File: src/rtl/hdmi_video_pkg.sv
// hdmi_video_pkg: shared constants, frame state type and pixel packing for the colour-bar source.
// Contents: PIXELS_PER_BEAT, NUM_BARS, MIN_WIDTH, bar colour indices, frame_state_t, pack_pixel().
package hdmi_video_pkg;
    localparam int PIXELS_PER_BEAT = 8;
    localparam int NUM_BARS = 8;
    // Narrowest legal line: every bar at least one beat wide
    localparam int MIN_WIDTH = PIXELS_PER_BEAT * NUM_BARS;
    localparam logic [2:0] BAR_WHITE   = 3'd0;
    localparam logic [2:0] BAR_YELLOW  = 3'd1;
    localparam logic [2:0] BAR_CYAN    = 3'd2;
    localparam logic [2:0] BAR_GREEN   = 3'd3;
    localparam logic [2:0] BAR_MAGENTA = 3'd4;
    localparam logic [2:0] BAR_RED     = 3'd5;
    localparam logic [2:0] BAR_BLUE    = 3'd6;
    localparam logic [2:0] BAR_BLACK   = 3'd7;
    typedef enum logic {IDLE, ACTIVE} frame_state_t;
    // One pixel occupies a 32-bit lane: zero pad byte above {R,G,B}
    function automatic logic [31:0] pack_pixel(input logic [23:0] rgb);
        return {8'h00, rgb};
    endfunction
endpackage

File: src/rtl/bar_color_lut.sv
// bar_color_lut: combinational bar index to 24-bit {R,G,B} colour.
// Ports: idx (in, 3) bar index 0..7; rgb (out, 24) colour, lit channels at BAR_LEVEL.
module bar_color_lut
    import hdmi_video_pkg::*;
#(
    parameter logic [7:0] BAR_LEVEL = 8'hC0
) (
    input  logic [2:0]  idx,
    output logic [23:0] rgb
);
    localparam logic [7:0] L = BAR_LEVEL;
    always_comb begin
        rgb = '0;
        case (idx)
            BAR_WHITE:   rgb = {L, L, L};
            BAR_YELLOW:  rgb = {L, L, 8'h00};
            BAR_CYAN:    rgb = {8'h00, L, L};
            BAR_GREEN:   rgb = {8'h00, L, 8'h00};
            BAR_MAGENTA: rgb = {L, 8'h00, L};
            BAR_RED:     rgb = {L, 8'h00, 8'h00};
            BAR_BLUE:    rgb = {8'h00, 8'h00, L};
            default:     rgb = '0;
        endcase
    end
endmodule

File: src/rtl/color_bar_generator.sv
// color_bar_generator: eight-bar video test pattern, 8 pixels per beat on a ready/valid stream.
// Ports: clock, reset (sync, active-high); video_width, video_height (in, COORD_WIDTH) frame size;
//   start_frame (in) pulse to begin a frame at (0,0); ready (in) consumer accept;
//   valid (out) beat present; bits_0..bits_3 (out, 64) two packed pixels each; busy (out) frame in progress.
// Build option: define GRADIENT_OVERLAY_EN to replace the bottom quarter of lines with a grey ramp.
module color_bar_generator
    import hdmi_video_pkg::*;
#(
    parameter logic [7:0] BAR_LEVEL   = 8'hC0,
    parameter int         COORD_WIDTH = 16
) (
    input  logic                   clock,
    input  logic                   reset,
    input  logic [COORD_WIDTH-1:0] video_width,
    input  logic [COORD_WIDTH-1:0] video_height,
    input  logic                   start_frame,
    input  logic                   ready,
    output logic                   valid,
    output logic [63:0]            bits_0,
    output logic [63:0]            bits_1,
    output logic [63:0]            bits_2,
    output logic [63:0]            bits_3,
    output logic                   busy
);
    localparam int CW = COORD_WIDTH;
    frame_state_t state;
    logic [CW-1:0] x, y, bar_cnt, bpl, bpb, height, nx, ny, nbar_cnt;
    logic [2:0] bar, nbar, sel_bar;
    logic start_ok, line_end, bar_end, last;
    logic [23:0] rgb;
    logic [63:0] beat [4];
    assign start_ok = start_frame && video_width >= CW'(MIN_WIDTH) && video_height != '0;
    assign line_end = x == bpl - CW'(1);
    assign bar_end  = bar_cnt == bpb - CW'(1);
    assign last     = line_end && y == height - CW'(1);
    // Coordinates of the beat that follows the one currently presented
    assign nx       = line_end ? '0 : x + CW'(1);
    assign ny       = line_end ? y + CW'(1) : y;
    assign nbar_cnt = (line_end || bar_end) ? '0 : bar_cnt + CW'(1);
    assign nbar     = line_end ? BAR_WHITE : bar_end ? bar + 3'd1 : bar;
    // A new frame always loads beat (0,0), overriding any in-flight advance
    assign sel_bar  = start_ok ? BAR_WHITE : nbar;
    bar_color_lut #(.BAR_LEVEL(BAR_LEVEL)) lut (.idx(sel_bar), .rgb(rgb));
`ifdef GRADIENT_OVERLAY_EN
    logic [CW-1:0] sel_y, sel_h;
    logic [4:0] sel_xl;
    logic ramp;
    assign sel_y  = start_ok ? '0 : ny;
    assign sel_h  = start_ok ? video_height : height;
    assign sel_xl = start_ok ? '0 : nx[4:0];
    assign ramp   = sel_y >= sel_h - (sel_h >> 2);
`endif
    always_comb begin
        for (int k = 0; k < 4; k++) begin
`ifdef GRADIENT_OVERLAY_EN
            // Ramp level is the low byte of the pixel x coordinate, beat*8 + lane
            beat[k] = ramp ? {pack_pixel({3{sel_xl, 3'(2*k+1)}}), pack_pixel({3{sel_xl, 3'(2*k)}})}
                           : {pack_pixel(rgb), pack_pixel(rgb)};
`else
            beat[k] = {pack_pixel(rgb), pack_pixel(rgb)};
`endif
        end
    end
    // valid is high throughout ACTIVE, so ready alone marks a handshake there
    always_ff @(posedge clock) begin
        if (reset) begin
            state   <= IDLE;
            valid   <= 1'b0;
            busy    <= 1'b0;
            x       <= '0;
            y       <= '0;
            bar     <= '0;
            bar_cnt <= '0;
            bpl     <= '0;
            bpb     <= '0;
            height  <= '0;
            bits_0  <= '0;
            bits_1  <= '0;
            bits_2  <= '0;
            bits_3  <= '0;
        end else if (start_ok) begin
            state   <= ACTIVE;
            valid   <= 1'b1;
            busy    <= 1'b1;
            bpl     <= video_width >> $clog2(PIXELS_PER_BEAT);
            bpb     <= video_width >> $clog2(MIN_WIDTH);
            height  <= video_height;
            x       <= '0;
            y       <= '0;
            bar     <= '0;
            bar_cnt <= '0;
            bits_0  <= beat[0];
            bits_1  <= beat[1];
            bits_2  <= beat[2];
            bits_3  <= beat[3];
        end else if (state == ACTIVE && ready) begin
            if (last) begin
                state <= IDLE;
                valid <= 1'b0;
                busy  <= 1'b0;
            end else begin
                x       <= nx;
                y       <= ny;
                bar     <= nbar;
                bar_cnt <= nbar_cnt;
                bits_0  <= beat[0];
                bits_1  <= beat[1];
                bits_2  <= beat[2];
                bits_3  <= beat[3];
            end
        end
    end
endmodule
File: config.mk
export PLATFORM = ihp-sg13g2
export DESIGN_NAME = color_bar_generator
export DESIGN_NICKNAME = d
export VERILOG_FILES = /design/src/rtl/hdmi_video_pkg.sv /design/src/rtl/bar_color_lut.sv /design/src/rtl/color_bar_generator.sv
export SDC_FILE = /design/constraint.sdc
export NUM_CORES = 1
export LEC_CHECK = 0
export BUFFER_PORTS_ARGS = -buffer_cell sg13g2_buf_4
export CORE_UTILIZATION = 57
export CTS_CLUSTER_SIZE = 6
export DETAILED_ROUTE_END_ITERATION = 6
export GPL_TIMING_DRIVEN = 0
export PLACE_DENSITY = 0.91
export SYNTH_ARGS = -nofsm -noshare
export SYNTH_HDL_FRONTEND = slang
export SYNTH_SLANG_ARGS = --single-unit
File: constraint.sdc
create_clock -name clock -period 5.19 [get_ports clock]
set_clock_uncertainty 0.05 [all_clocks]
set_input_delay 0.519 -clock clock [delete_from_list [all_inputs] [get_ports clock]]
set_output_delay 0.519 -clock clock [all_outputs]
set_load 0.03 [all_outputs]
; After elaboration in Yosys (flattened, before gate mapping)
; Index checks and enable logic that the tools add are counted.
[word_totals]
ff_bits = 139
elab_cells = 54
[op_classes]
addsub = 7
magnitude_cmp = 1
eq_ne = 10
n_mux = 12
bitwise_logic = 1
reduce_logical = 14
[op_table]
columns = operator, count
row1 = $mux 56, 3
row2 = $pmux 24 s7, 1
row3 = $add 16x1->16 const B, 3
row4 = $eq 16x16->1, 3
row5 = $mux 16, 2
row6 = $ge 16x7->1 const B, 1
row7 = $reduce_bool 16->1, 1
row8 = $sub 16x1->16 const B, 1
row9 = $sub 13x1->14 const B, 1
row10 = $sub 10x1->11 const B, 1
row11 = $eq 3x3->1 const B, 3
row12 = $mux 3, 3
row13 = $eq 3x2->1 const B, 2
row14 = $reduce_and 2->1, 3
row15 = $logic_and 1x1->1, 4
row16 = $reduce_bool 2->1, 2
row17 = $add 3x1->3 const B, 1
row18 = $eq 3x1->1 const B, 1
row19 = $logic_not 3->1, 1
row20 = $mux 1, 3
row21 = $reduce_and 3->1, 1
row22 = $ne 2x2->1 const B, 1
row23 = $reduce_or 2->1, 1
row24 = $logic_or 1x1->1, 1
row25 = $not 1->1, 1

; Logic depth before layout (Yosys ltp)
; Gate-level depths: netlist (run 1).
[depth]
depth_word = 10
depth_mapped = 13
ltp_nobuf = 8

; Modules after synthesis
; A second synthesis (run 1) with hierarchy kept.
[hier_totals]
hier_cells = 1069
area_unflattened_um2 = 14034.2
[modules_own_cells]
columns = module, instances, cells_per_inst, area_each_um2, seq_area_each_um2
row1 = color_bar_generator, 1, 1044, 13852.7, 5143.8
row2 = bar_color_lut, 1, 25, 181.4, 0.0

; Least setup slack after synthesis (run 1)
; No wires, ideal clock.
[synth_path]
path_type = register -> register
startpoint = register bpl[4]
endpoint = register y[12]
setup_ps = 122
arrival_ps = 1779
required_ps = 5018
slack_ps = 3239
path_stages_with_launch = 14
path_cell_list = dfrbpq_1 > buf_16 > or4_1 > buf_4 > nor4_1 > o21ai_1 > a221oi_1 > and4_1 > buf_8 > o21ai_1 > buf_4 > buf_16 > nor3_2 > mux2_1
[synth_via]
elab_chain_len = 5
[synth_rtl]
columns = element, line_no
row1 = "start, declared", color_bar_generator.sv:27  ; logic [CW-1:0] x, y, bar_cnt, bpl, bpb, height, nx, ny, nbar_cnt;
row2 = "start signal, assigned", color_bar_generator.sv:85  ; bpl <= video_width >> $clog2(PIXELS_PER_BEAT);
row3 = $sub 13x1->14 (*), color_bar_generator.sv:33  ; assign line_end = x == bpl - CW'(1);
row4 = $eq 16x16->1 (*), color_bar_generator.sv:33
row5 = $logic_and 1x1->1, color_bar_generator.sv:35  ; assign last = line_end && y == height - CW'(1);
row6 = $not 1->1 (no line), n/a
row7 = $reduce_and 3->1 (no line) (*), n/a
row8 = "end signal, assigned", color_bar_generator.sv:103  ; y <= ny;
row9 = "end, declared", color_bar_generator.sv:27
; Every way passes the cells marked *; elsewhere a longest branch is shown, timed or not.
; A chain may end at the register's enable or synchronous reset.

; Worst setup path after layout (run 1)
[layout_path]
startpoint = register bpl[4]
endpoint = register y[4]
; The elaborated chain is that of the path after synthesis.

==> impl_metrics.env, run 1 <==
export IMPL_gp_congestion=0.636
export IMPL_max_cap_violations=0
export IMPL_dp_cells=1482
export IMPL_end_kind="flip-flop"
export IMPL_drive_gt1_frac=0.0867
export IMPL_ios=294
export IMPL_worst_slew_pin_slew_ps=410
export IMPL_hold_start="bar[2]"
export IMPL_drv_fanout=1
export IMPL_area_growth_pct=34.0
export IMPL_powerDensity_nw_per_um2=111
export IMPL_drc=0
export IMPL_grt_start_max_net_pins=17
export IMPL_nWellTaps=0
export IMPL_grt_overflow=0
export IMPL_post_dp_hpwl_mm=27.9
export IMPL_required_ps=5320
export IMPL_reg2reg_depth=17
export IMPL_startpoint="bpl[4]"
export IMPL_cts_setup_buffers=0
export IMPL_synth_seq_area_share=0.314
export IMPL_setup_viol=0
export IMPL_die_h_um=187
export IMPL_cts_root_buf="buf_8"
export IMPL_setup_tns_ps=0
export IMPL_min_path_type="reg -> reg"
export IMPL_synthCells=1061
export IMPL_synth_comb_area_leader="simple AND/OR/NAND/NOR gates"
export IMPL_drtIter0Drc=613
export IMPL_vias_per_cell=5.09
export IMPL_cts_sinks=84
export IMPL_ys_seq_elements=84
export IMPL_grt_pass1_vias=7277
export IMPL_arrival_ps=3100
export IMPL_maxSlewHeadroom=0.837
export IMPL_ff2ff_setup_slack_ps=2230
export IMPL_worstHoldEndpoint="bar[2]"
export IMPL_ys_warn_count=1
export IMPL_cts_resized=0
export IMPL_num_vias=7691
export IMPL_dieArea_um2=34800
export IMPL_synth_xor_area_share=0.0355
export IMPL_core_area_um2=22300
export IMPL_outcome="finished with violations"
export IMPL_metal3WireLength_mm=14.8
export IMPL_drt_first_pass_iters=4
export IMPL_drt_metal2_wl_mm=16.6
export IMPL_worstSkewPairLatency_ps=300
export IMPL_ant_nets=0
export IMPL_slew_viol_final=0
export IMPL_port_buffers=81
export IMPL_dp_worst_setup_slack_ps=2320
export IMPL_synth_area_um2=13100
export IMPL_path_clk_slew_ps=30
export IMPL_cts_tree="done"
export IMPL_antenna_found_initial=0
export IMPL_finalWorstSetupSlack_ps=2230
export IMPL_timing_rr_start="bpl[4]"
export IMPL_hold_viol=0
export IMPL_max_freq_mhz=337
export IMPL_synthFlopType="dfrbpq_1"
export IMPL_initial_core_util=0.588
export IMPL_cts_buffers=17
export IMPL_layoutNonFillerInstCount=1511
export IMPL_r2r_end="y[4]"
export IMPL_vdd_ir_drop_max_mv=2.03
export IMPL_synth_mux_area_frac=0.0402
export IMPL_crit_fanout=8
export IMPL_synthSimpleGateAreaFrac=0.291
export IMPL_grt_usage=0.128
export IMPL_grt_pass1_wl_mm=51.0
export IMPL_std_cell_rows=39
export IMPL_cts_htree_levels=4
export IMPL_antenna_cells=0
export IMPL_start_kind="flip-flop"
export IMPL_rsz0062_at_grt="no"
export IMPL_ctsHoldBuffers=0
export IMPL_synth_cell_types=34
export IMPL_avgSynthCellArea_um2=12.3
export IMPL_route_metal4_wl_mm=2.19
export IMPL_synth_compound_area_share=0.108
export IMPL_min_period_ps=2960
export IMPL_p_leak_nw=409
export IMPL_crit_type="reg -> reg"
export IMPL_hold_slack_ps=276
export IMPL_violations="max-fanout violations"
export IMPL_final_core_util=0.788
export IMPL_clock_path_buffers=2
export IMPL_wl_per_cell_um=22.3
export IMPL_dieWidth_um=187
export IMPL_drt_wl_total_mm=33.6
export IMPL_worstHoldPathCells=2
export IMPL_fin_crit_sh=0.571
export IMPL_fin_nets=1537
final cells by class:
class                           count  area [um2]
Buffer                            337        2620
Clock buffer                       17         749
Clock inverter                     12        65.3
Fill cell                         962        4730
Inverter                           25         136
Multi-Input combinational cell    613        6220
Sequential cell                    84        4120
Tie cell                          292        2120
Timing Repair Buffer              131        1540
per-layer routing:
metal,GRT usage,share of wire
Metal2,0.325,0.49
Metal3,0.196,0.44
Metal4,0.00476,0.065
Metal5,0,0.0014
registers in the layout (all words and copies together) (netlist names):
name and cells:
bar_cnt 16, height 16, x 16, y 16, bpl 13, bar 3, bits_2 3, state 1
power breakdown:
part           switching [W]  internal [W]
clock network       0.000217      0.000468
registers         0.00000825      0.000892
logic               0.000243      0.000122
total               0.000468       0.00148
cells by family (layout without fill, tap and decap cells):
kind of cell	Yosys count	count (layout)
compound gates	146	146
flops	84	84
xor+xnor	32	32
buf+inv	362	522
other cells	2	292
simple gates	406	406
mux	29	29
worst max path at each step:
stage                       to  cells past startpoint
floorplan                y[12]                     13
global placement    bar_cnt[2]                     10
detailed placement       y[12]                     17
CTS                       y[4]                     17
global route              y[4]                     17
finish                    y[4]                     17
cells in the mapped netlist, types with 16 or more instances:
cell / number / area [um2]
nor3_1: 43 / 390
nor2b_1: 16 / 145
dfrbpq_1: 84 / 4120
nand2_1: 96 / 697
nor4_1: 22 / 240
nor2_1: 58 / 421
inv_1: 25 / 136
mux2_1: 29 / 526
nand4_1: 21 / 229
buf_1: 317 / 2300
o21ai_1: 49 / 445
and2_1: 35 / 318
nand3_1: 31 / 281
a21oi_1: 69 / 626
xnor2_1: 19 / 276
placed cells by master, fill, tap and decap left out, drive strengths merged:
cell type	count
buf	485
tielo	208
nand2	96
dfrbpq	84
tiehi	84
a21oi	69
nor2	58
nor3	51
o21ai	49
inv	37
and2	35
nand3	31
mux2	29
nor4	27
nand4	21
xnor2	19
nor2b	16
or2	15
a22oi	15
or3	14
xor2	13
and4	12
or4	9
a221oi	8
nand2b	8
nand3b	7
and3	6
a21o	5
metrics by stage:
stage	area, um2	power, W
after CTS	17600	0.00194
after floorplan	15200	0.00116
after global routing	17600	0.00202
after global placement	16400	0.00124
final	17600	0.00195
after detailed placement	16700	0.00125
worst max-delay path, stage by stage, from the launching register on:
cell and delay (ps):
dfrbpq_1 200, buf_16 90, buf_1 170, or4_1 240, buf_4 90, buf_1 150
nor4_1 240, o21ai_1 110, a221oi_1 220, and4_1 220, buf_8 100, o21ai_1 50
buf_4 80, buf_1 180, buf_16 130, buf_1 190, nor3_2 150, mux2_1 190
No activity file was read; power rests on OpenSTA's default activity.
==> run 2, diff against run 1 <==
Settings changed: CORE_UTILIZATION 57 to 48, PLACE_DENSITY 0.91 to 0.82.
Clock period 5.19 ns to 2.4 ns, I/O delays scaled along.
==> run 2 against run 1 <==
- the flow still finishes with violations (max-fanout violations)
- first-iteration DRC count shrank 18%
- critical endpoint is now x[6]
- sequential share of layout area shrank 0.35 points
- clock power grew 120%
- largest power group unchanged
- clock-buffer cell count is the same
- setup slack lost 2100 ps
- worst hold slack lost 220 ps
- critical path depth grew 1
==> impl_metrics.env, run 2 (same netlist as run 1, synthesis figures left out) <==
export IMPL_ctsHoldBuffers=0
export IMPL_end_kind="flip-flop"
export IMPL_hold_slack_ps=59.8
export IMPL_layout_common_cells="buf_1, tielo, nand2_1"
export IMPL_arrival_ps=2410
export IMPL_combinationalPowerShare=0.189
export IMPL_swShare=0.242
export IMPL_cts_sinks=84
export IMPL_port_buffers=81
export IMPL_vdd_ir_drop_max_mv=7.16
export IMPL_outcome="finished with violations"
export IMPL_dp_worst_setup_slack_ps=-467
export IMPL_busiest_layer="Metal2"
export IMPL_required_ps=2520
export IMPL_gp_congestion=0.680
export IMPL_dieArea_um2=40100
export IMPL_min_period_ps=2290
export IMPL_num_vias=7641
export IMPL_grt_usage=0.112
export IMPL_powerDensity_nw_per_um2=238
export IMPL_nWellTaps=0
export IMPL_slowest_delay_ps=200
export IMPL_seqPwrFrac=0.459
export IMPL_dp_cells=1481
export IMPL_crit_fanout=8
export IMPL_cts_htree_levels=4
export IMPL_final_common_cell="buf_1"
export IMPL_maxSlewHeadroom=0.837
export IMPL_grt_start_max_net_pins=17
export IMPL_fin_crit_sh=0.955
export IMPL_worstSkewPairLatency_ps=300
export IMPL_antenna_cells=0
export IMPL_std_cell_rows=43
export IMPL_drtIter0Drc=505
export IMPL_max_freq_mhz=436
export IMPL_drc=0
export IMPL_post_dp_hpwl_mm=28.4
export IMPL_grt_pass1_vias=7375
export IMPL_grt_overflow=0
export IMPL_core_area_um2=26800
export IMPL_cpMaxStageDelayCell="or4_1"
export IMPL_ios=294
export IMPL_cts_root_buf="buf_8"
export IMPL_vias_per_cell=5.01
export IMPL_drive_gt1_frac=0.0976
export IMPL_antenna_found_initial=0
export IMPL_path_clk_slew_ps=30
export IMPL_p_leak_nw=663
export IMPL_wl_per_cell_um=22.5
export IMPL_grtUsagemetal3=0.178
export IMPL_slew_viol_final=0
export IMPL_p_sw_w=0.00103
export IMPL_violations="max-fanout violations"
export IMPL_drt_wl_total_mm=34.4
export IMPL_clock_path_buffers=2
export IMPL_setup_tns_ps=0
export IMPL_start_kind="flip-flop"
export IMPL_dieWidth_um=200
export IMPL_fin_nets=1552
export IMPL_initial_core_util=0.490
export IMPL_drv_fanout=1
export IMPL_hold_viol=0
export IMPL_die_h_um=200
export IMPL_min_path_type="in -> reg"
export IMPL_final_core_util=0.667
export IMPL_finalWorstSetupSlack_ps=107
export IMPL_internal_power_w=0.00322
export IMPL_worst_slew_pin_slew_ps=408
export IMPL_worstPathCellList="buf_16 -> buf_8 -> or4_1 -> buf_4 -> buf_8 -> nor4_2 -> o21ai_1 -> buf_1 -> buf_1 -> nand2_1 -> and4_2 -> and4_1 -> buf_4 -> buf_8 -> buf_4 -> buf_4 -> o21ai_1 -> a21oi_1"
export IMPL_crit_top_cell="buf_4"
export IMPL_setup_viol=0
export IMPL_grtUsagemetal2=0.276
export IMPL_metal4_usage=0.00454
export IMPL_cts_buffers=17
export IMPL_max_cap_violations=0
export IMPL_drt_first_pass_iters=4
export IMPL_crit_type="reg -> reg"
export IMPL_grt_pass1_wl_mm=51.4
export IMPL_cts_tree="done"
export IMPL_area_growth_pct=36.1
export IMPL_p_clk_frac=0.351
export IMPL_layoutNonFillerInstCount=1526
export IMPL_ant_nets=0
[run 2: cell types whose count changed in the layout (fill, tap and decap cells not counted), sizes merged]
cell and delta:
buf +15
[run 2: final timing paths]
check	startpoint	endpoint	depth (start not counted)	slack, ps
worst max-delay path	bpl[4]	x[6]	18	110
worst min-delay path	video_width[4]	bpl[1]	3	60
worst max register to register	bpl[4]	x[6]	18	110
worst min register to register	bar_cnt[15]	bar_cnt[15]	2	280
[run 2: cell type report]
class                           instances  area (um2)
Timing Repair Buffer                  146        1780
Clock buffer                           17         749
Sequential cell                        84        4120
Multi-Input combinational cell        613        6250
Buffer                                337        2620
Inverter                               25         136
Fill cell                            1368        8920
Tie cell                              292        2120
Clock inverter                         12        65.3
[run 2: worst max-delay path, delay by kind of cell, from the launching register on]
kind,cells,cell delay (ps)
compound gates,3,270
buf+inv,10,900
simple gates,5,740
flops,1,190
[run 2: what timing repair did]
item,CTS,global route
resized for setup,21,13
pin swaps,7,8
setup buffers,10,8
hold endpoints to repair,0,0
endpoints found under the setup margin,55,43
[run 2: power groups by stage]
stage | registers (W) | logic [W] | clock network (W)
after floorplan | 0.00197 | 0.000551 | 0
after global placement | 0.00197 | 0.000714 | 0
after detailed placement | 0.00196 | 0.000747 | 0
after CTS | 0.00195 | 0.000757 | 0.00151
after global routing | 0.00195 | 0.000870 | 0.00156
final | 0.00195 | 0.000804 | 0.00149
[run 2: per-stage QoR]
step	area, um2	total power (W)
after floorplan	15200	0.00252
after global placement	16400	0.00268
after detailed placement	16700	0.00271
after CTS	17700	0.00422
after global routing	17800	0.00438
final	17800	0.00424
[run 2: routing by layer]
metal	wire length (um)	up-vias
Metal4	1910	17
Metal2	16900	3318
Metal1	-	4015
Metal3	15400	291
Metal5	118	-
==> run 3, diff against run 2 <==
Settings changed: CORE_UTILIZATION 48 to 49, SYNTH_HIERARCHICAL from default to 1.
==> run 3 against run 2 <==
- the run still ends with max-fanout violations unresolved
- power increased by 20%
- worst hold slack got worse by 2.8 ps
- non-clock buffer count increased by 166
- combinational power increased by 39%
- register-to-register slack got worse by 50 ps
- critical path depth decreased by 1
- largest cell class is now buffers
- largest power group unchanged
- highest routed layer unchanged
==> impl_metrics.env, run 3 <==
export IMPL_outcome="finished with violations"
export IMPL_violations="max-fanout violations"
export IMPL_finalWorstSetupSlack_ps=53.7
export IMPL_std_cell_rows=44
export IMPL_path_clk_slew_ps=30
export IMPL_grt_start_max_net_pins=17
export IMPL_wl_per_cell_um=23.5
export IMPL_ant_nets=0
export IMPL_crit_top_cell="buf_16"
export IMPL_internal_power_w=0.00392
export IMPL_synth_area_um2=14000
export IMPL_synthFlopType="dfrbpq_1"
export IMPL_nWellTaps=0
export IMPL_largest_reg_flops=24
export IMPL_p_sw_w=0.00118
export IMPL_slew_viol_final=0
export IMPL_required_ps=2520
export IMPL_gp_congestion=0.539
export IMPL_slowest_delay_ps=260
export IMPL_ios=294
export IMPL_cpLargestDelayFamily="simple AND/OR/NAND/NOR gates"
export IMPL_combinationalPowerShare=0.220
export IMPL_maxSlewHeadroom=0.811
export IMPL_dp_worst_setup_slack_ps=-694
export IMPL_cpMaxStageDelayCell="or4_1"
export IMPL_drc=0
export IMPL_synth_top_area_frac=0.367
export IMPL_seqPwrFrac=0.481
export IMPL_synth_commonest_cells="buf_1, dfrbpq_1, nand2_1, a21oi_1, nor2_1"
export IMPL_cts_htree_levels=4
export IMPL_drtIter0Drc=507
export IMPL_drt_first_pass_iters=5
export IMPL_critical_path_buf_inv_count=8
export IMPL_synth_most_common_cell="buf_1"
export IMPL_p_leak_nw=623
export IMPL_powerDensity_nw_per_um2=244
export IMPL_drt_wl_total_mm=37.7
export IMPL_drive_gt1_frac=0.225
export IMPL_antenna_cells=0
export IMPL_cts_sinks=105
export IMPL_fin_crit_sh=0.978
export IMPL_layout_common_cells="buf_1, buf_4, tiehi"
export IMPL_grt_overflow=0
export IMPL_synth_cell_types=38
export IMPL_rsz0062_at_grt="yes"
export IMPL_grt_pass1_vias=7799
export IMPL_min_period_ps=2350
export IMPL_worstPathCellList="buf_8 -> buf_16 -> or4_1 -> nor4_2 -> mux2_1 -> nor4_2 -> nand4_1 -> buf_2 -> nand3b_1 -> buf_4 -> a21oi_2 -> buf_8 -> buf_16 -> buf_16 -> buf_16 -> nand2_2 -> a21oi_2"
export IMPL_cts_buffers=17
export IMPL_synthCells=1069
export IMPL_dieArea_um2=41700
export IMPL_clock_path_buffers=2
export IMPL_crit_type="reg -> reg"
export IMPL_arrival_ps=2470
export IMPL_cts_root_buf="buf_8"
export IMPL_initial_core_util=0.499
export IMPL_max_cap_violations=0
export IMPL_setup_viol=0
export IMPL_max_freq_mhz=426
export IMPL_core_area_um2=28100
export IMPL_vias_per_cell=5.04
export IMPL_die_h_um=204
export IMPL_drv_fanout=1
export IMPL_top_register="bits_2"
export IMPL_num_vias=8091
export IMPL_worst_slew_pin_slew_ps=474
export IMPL_synth_seq_area_share=0.367
export IMPL_swShare=0.231
export IMPL_grt_usage=0.116
export IMPL_end_kind="flip-flop"
export IMPL_ff2ff_setup_slack_ps=50
export IMPL_p_clk_frac=0.299
export IMPL_worstSkewPairLatency_ps=310
export IMPL_synth_area_leaders="dfrbpq_1, buf_1, nand2_1"
export IMPL_ctsHoldBuffers=0
export IMPL_post_dp_hpwl_mm=30.5
export IMPL_area_growth_pct=48.6
export IMPL_start_kind="flip-flop"
export IMPL_final_area_um2=20900
export IMPL_port_buffers=226
export IMPL_ys_warn_count=4
export IMPL_hold_viol=0
export IMPL_avgSynthCellArea_um2=13.1
export IMPL_antenna_found_initial=0
export IMPL_ys_seq_elements=105
export IMPL_grt_pass1_wl_mm=55.4
export IMPL_cts_tree="done"
export IMPL_vdd_ir_drop_max_mv=8.38
export IMPL_min_path_type="in -> reg"
export IMPL_placed_cell_area_um2=19100
export IMPL_dieWidth_um=204
export IMPL_fin_nets=1635
export IMPL_crit_fanout=8
export IMPL_final_common_cell="buf_1"
export IMPL_yosysTopAreaCell="dfrbpq_1"
[run 3: tightest hold or removal path, stage by stage]
cell and delay, ps:
buf_4 60, nand2_1 30, a21oi_1 50
[run 3: kinds of logic (layout without fill, tap and decap cells)]
| group | Yosys count | in the layout | share of synthesized area |
|---|---|---|---|
| buffers and inverters | 343 | 694 | 0.189 |
| other | 3 | 187 | 0.00155 |
| AND/OR/NAND/NOR | 398 | 398 | 0.262 |
| XOR/XNOR | 54 | 54 | 0.0559 |
| multiplexers | 10 | 10 | 0.0129 |
| flip-flops | 105 | 105 | 0.367 |
| AO/OA/AOI/OAI | 156 | 156 | 0.112 |
[run 3: area by class of cell]
cell class,count,area [um2]
buffer,319,2600
tie,187,1360
clock buffer,17,749
clock inverter,7,38.1
timing repair buffer,330,4490
sequential,105,5150
fill,1296,7240
multi-input combinational,618,6360
inverter,21,120
[run 3: repair_timing]
action                                 CTS  global route
setup endpoints to repair               68            59
endpoints found under the hold margin    0             0
pin swaps                                7            29
gates resized for setup                 23            69
setup buffers                           11            32
[run 3: layer usage]
metal | track usage | up-vias | wire [um]
Metal5 | 0 | - | 75
Metal3 | 0.179 | 243 | 16200
Metal4 | 0.00767 | 8 | 1610
Metal2 | 0.288 | 3573 | 19800
Metal1 | - | 4267 | -
[run 3: metrics by stage]
stage | total power, W | utilization | setup TNS (ps) | hold slack (ps) | std cells
3_3_place_gp | 0.00344 | 0.664 | -4010 | 252 | 1479
2_1_floorplan | 0.00309 | - | 0 | 231 | 1253
4_1_cts | 0.00504 | 0.714 | 0 | 39.6 | 1574
3_5_place_dp | 0.00349 | 0.679 | -26010 | 242 | 1540
5_1_grt | 0.00526 | 0.742 | -1070 | 11.1 | 1604
6_report | 0.00510 | 0.742 | 0 | 57.0 | 1604
[run 3: power by group through the flow]
stage                     clock network, W  registers (W)  logic [W]
final                              0.00153        0.00245    0.00112
after global routing               0.00161        0.00246    0.00119
after CTS                          0.00155        0.00245    0.00104
after detailed placement                 0        0.00247    0.00102
after global placement                   0        0.00249   0.000947
after floorplan                          0        0.00250   0.000583
[run 3: path summary, 6_finish.rpt]
check,startpoint,to,cells after the start
setup / recovery,bpl[4],bits_2[44],17
hold reg to reg,bits_2[53],bits_2[53],2
setup reg to reg,bpl[4],bits_2[44],17
hold / removal,video_height[12],height[12],3
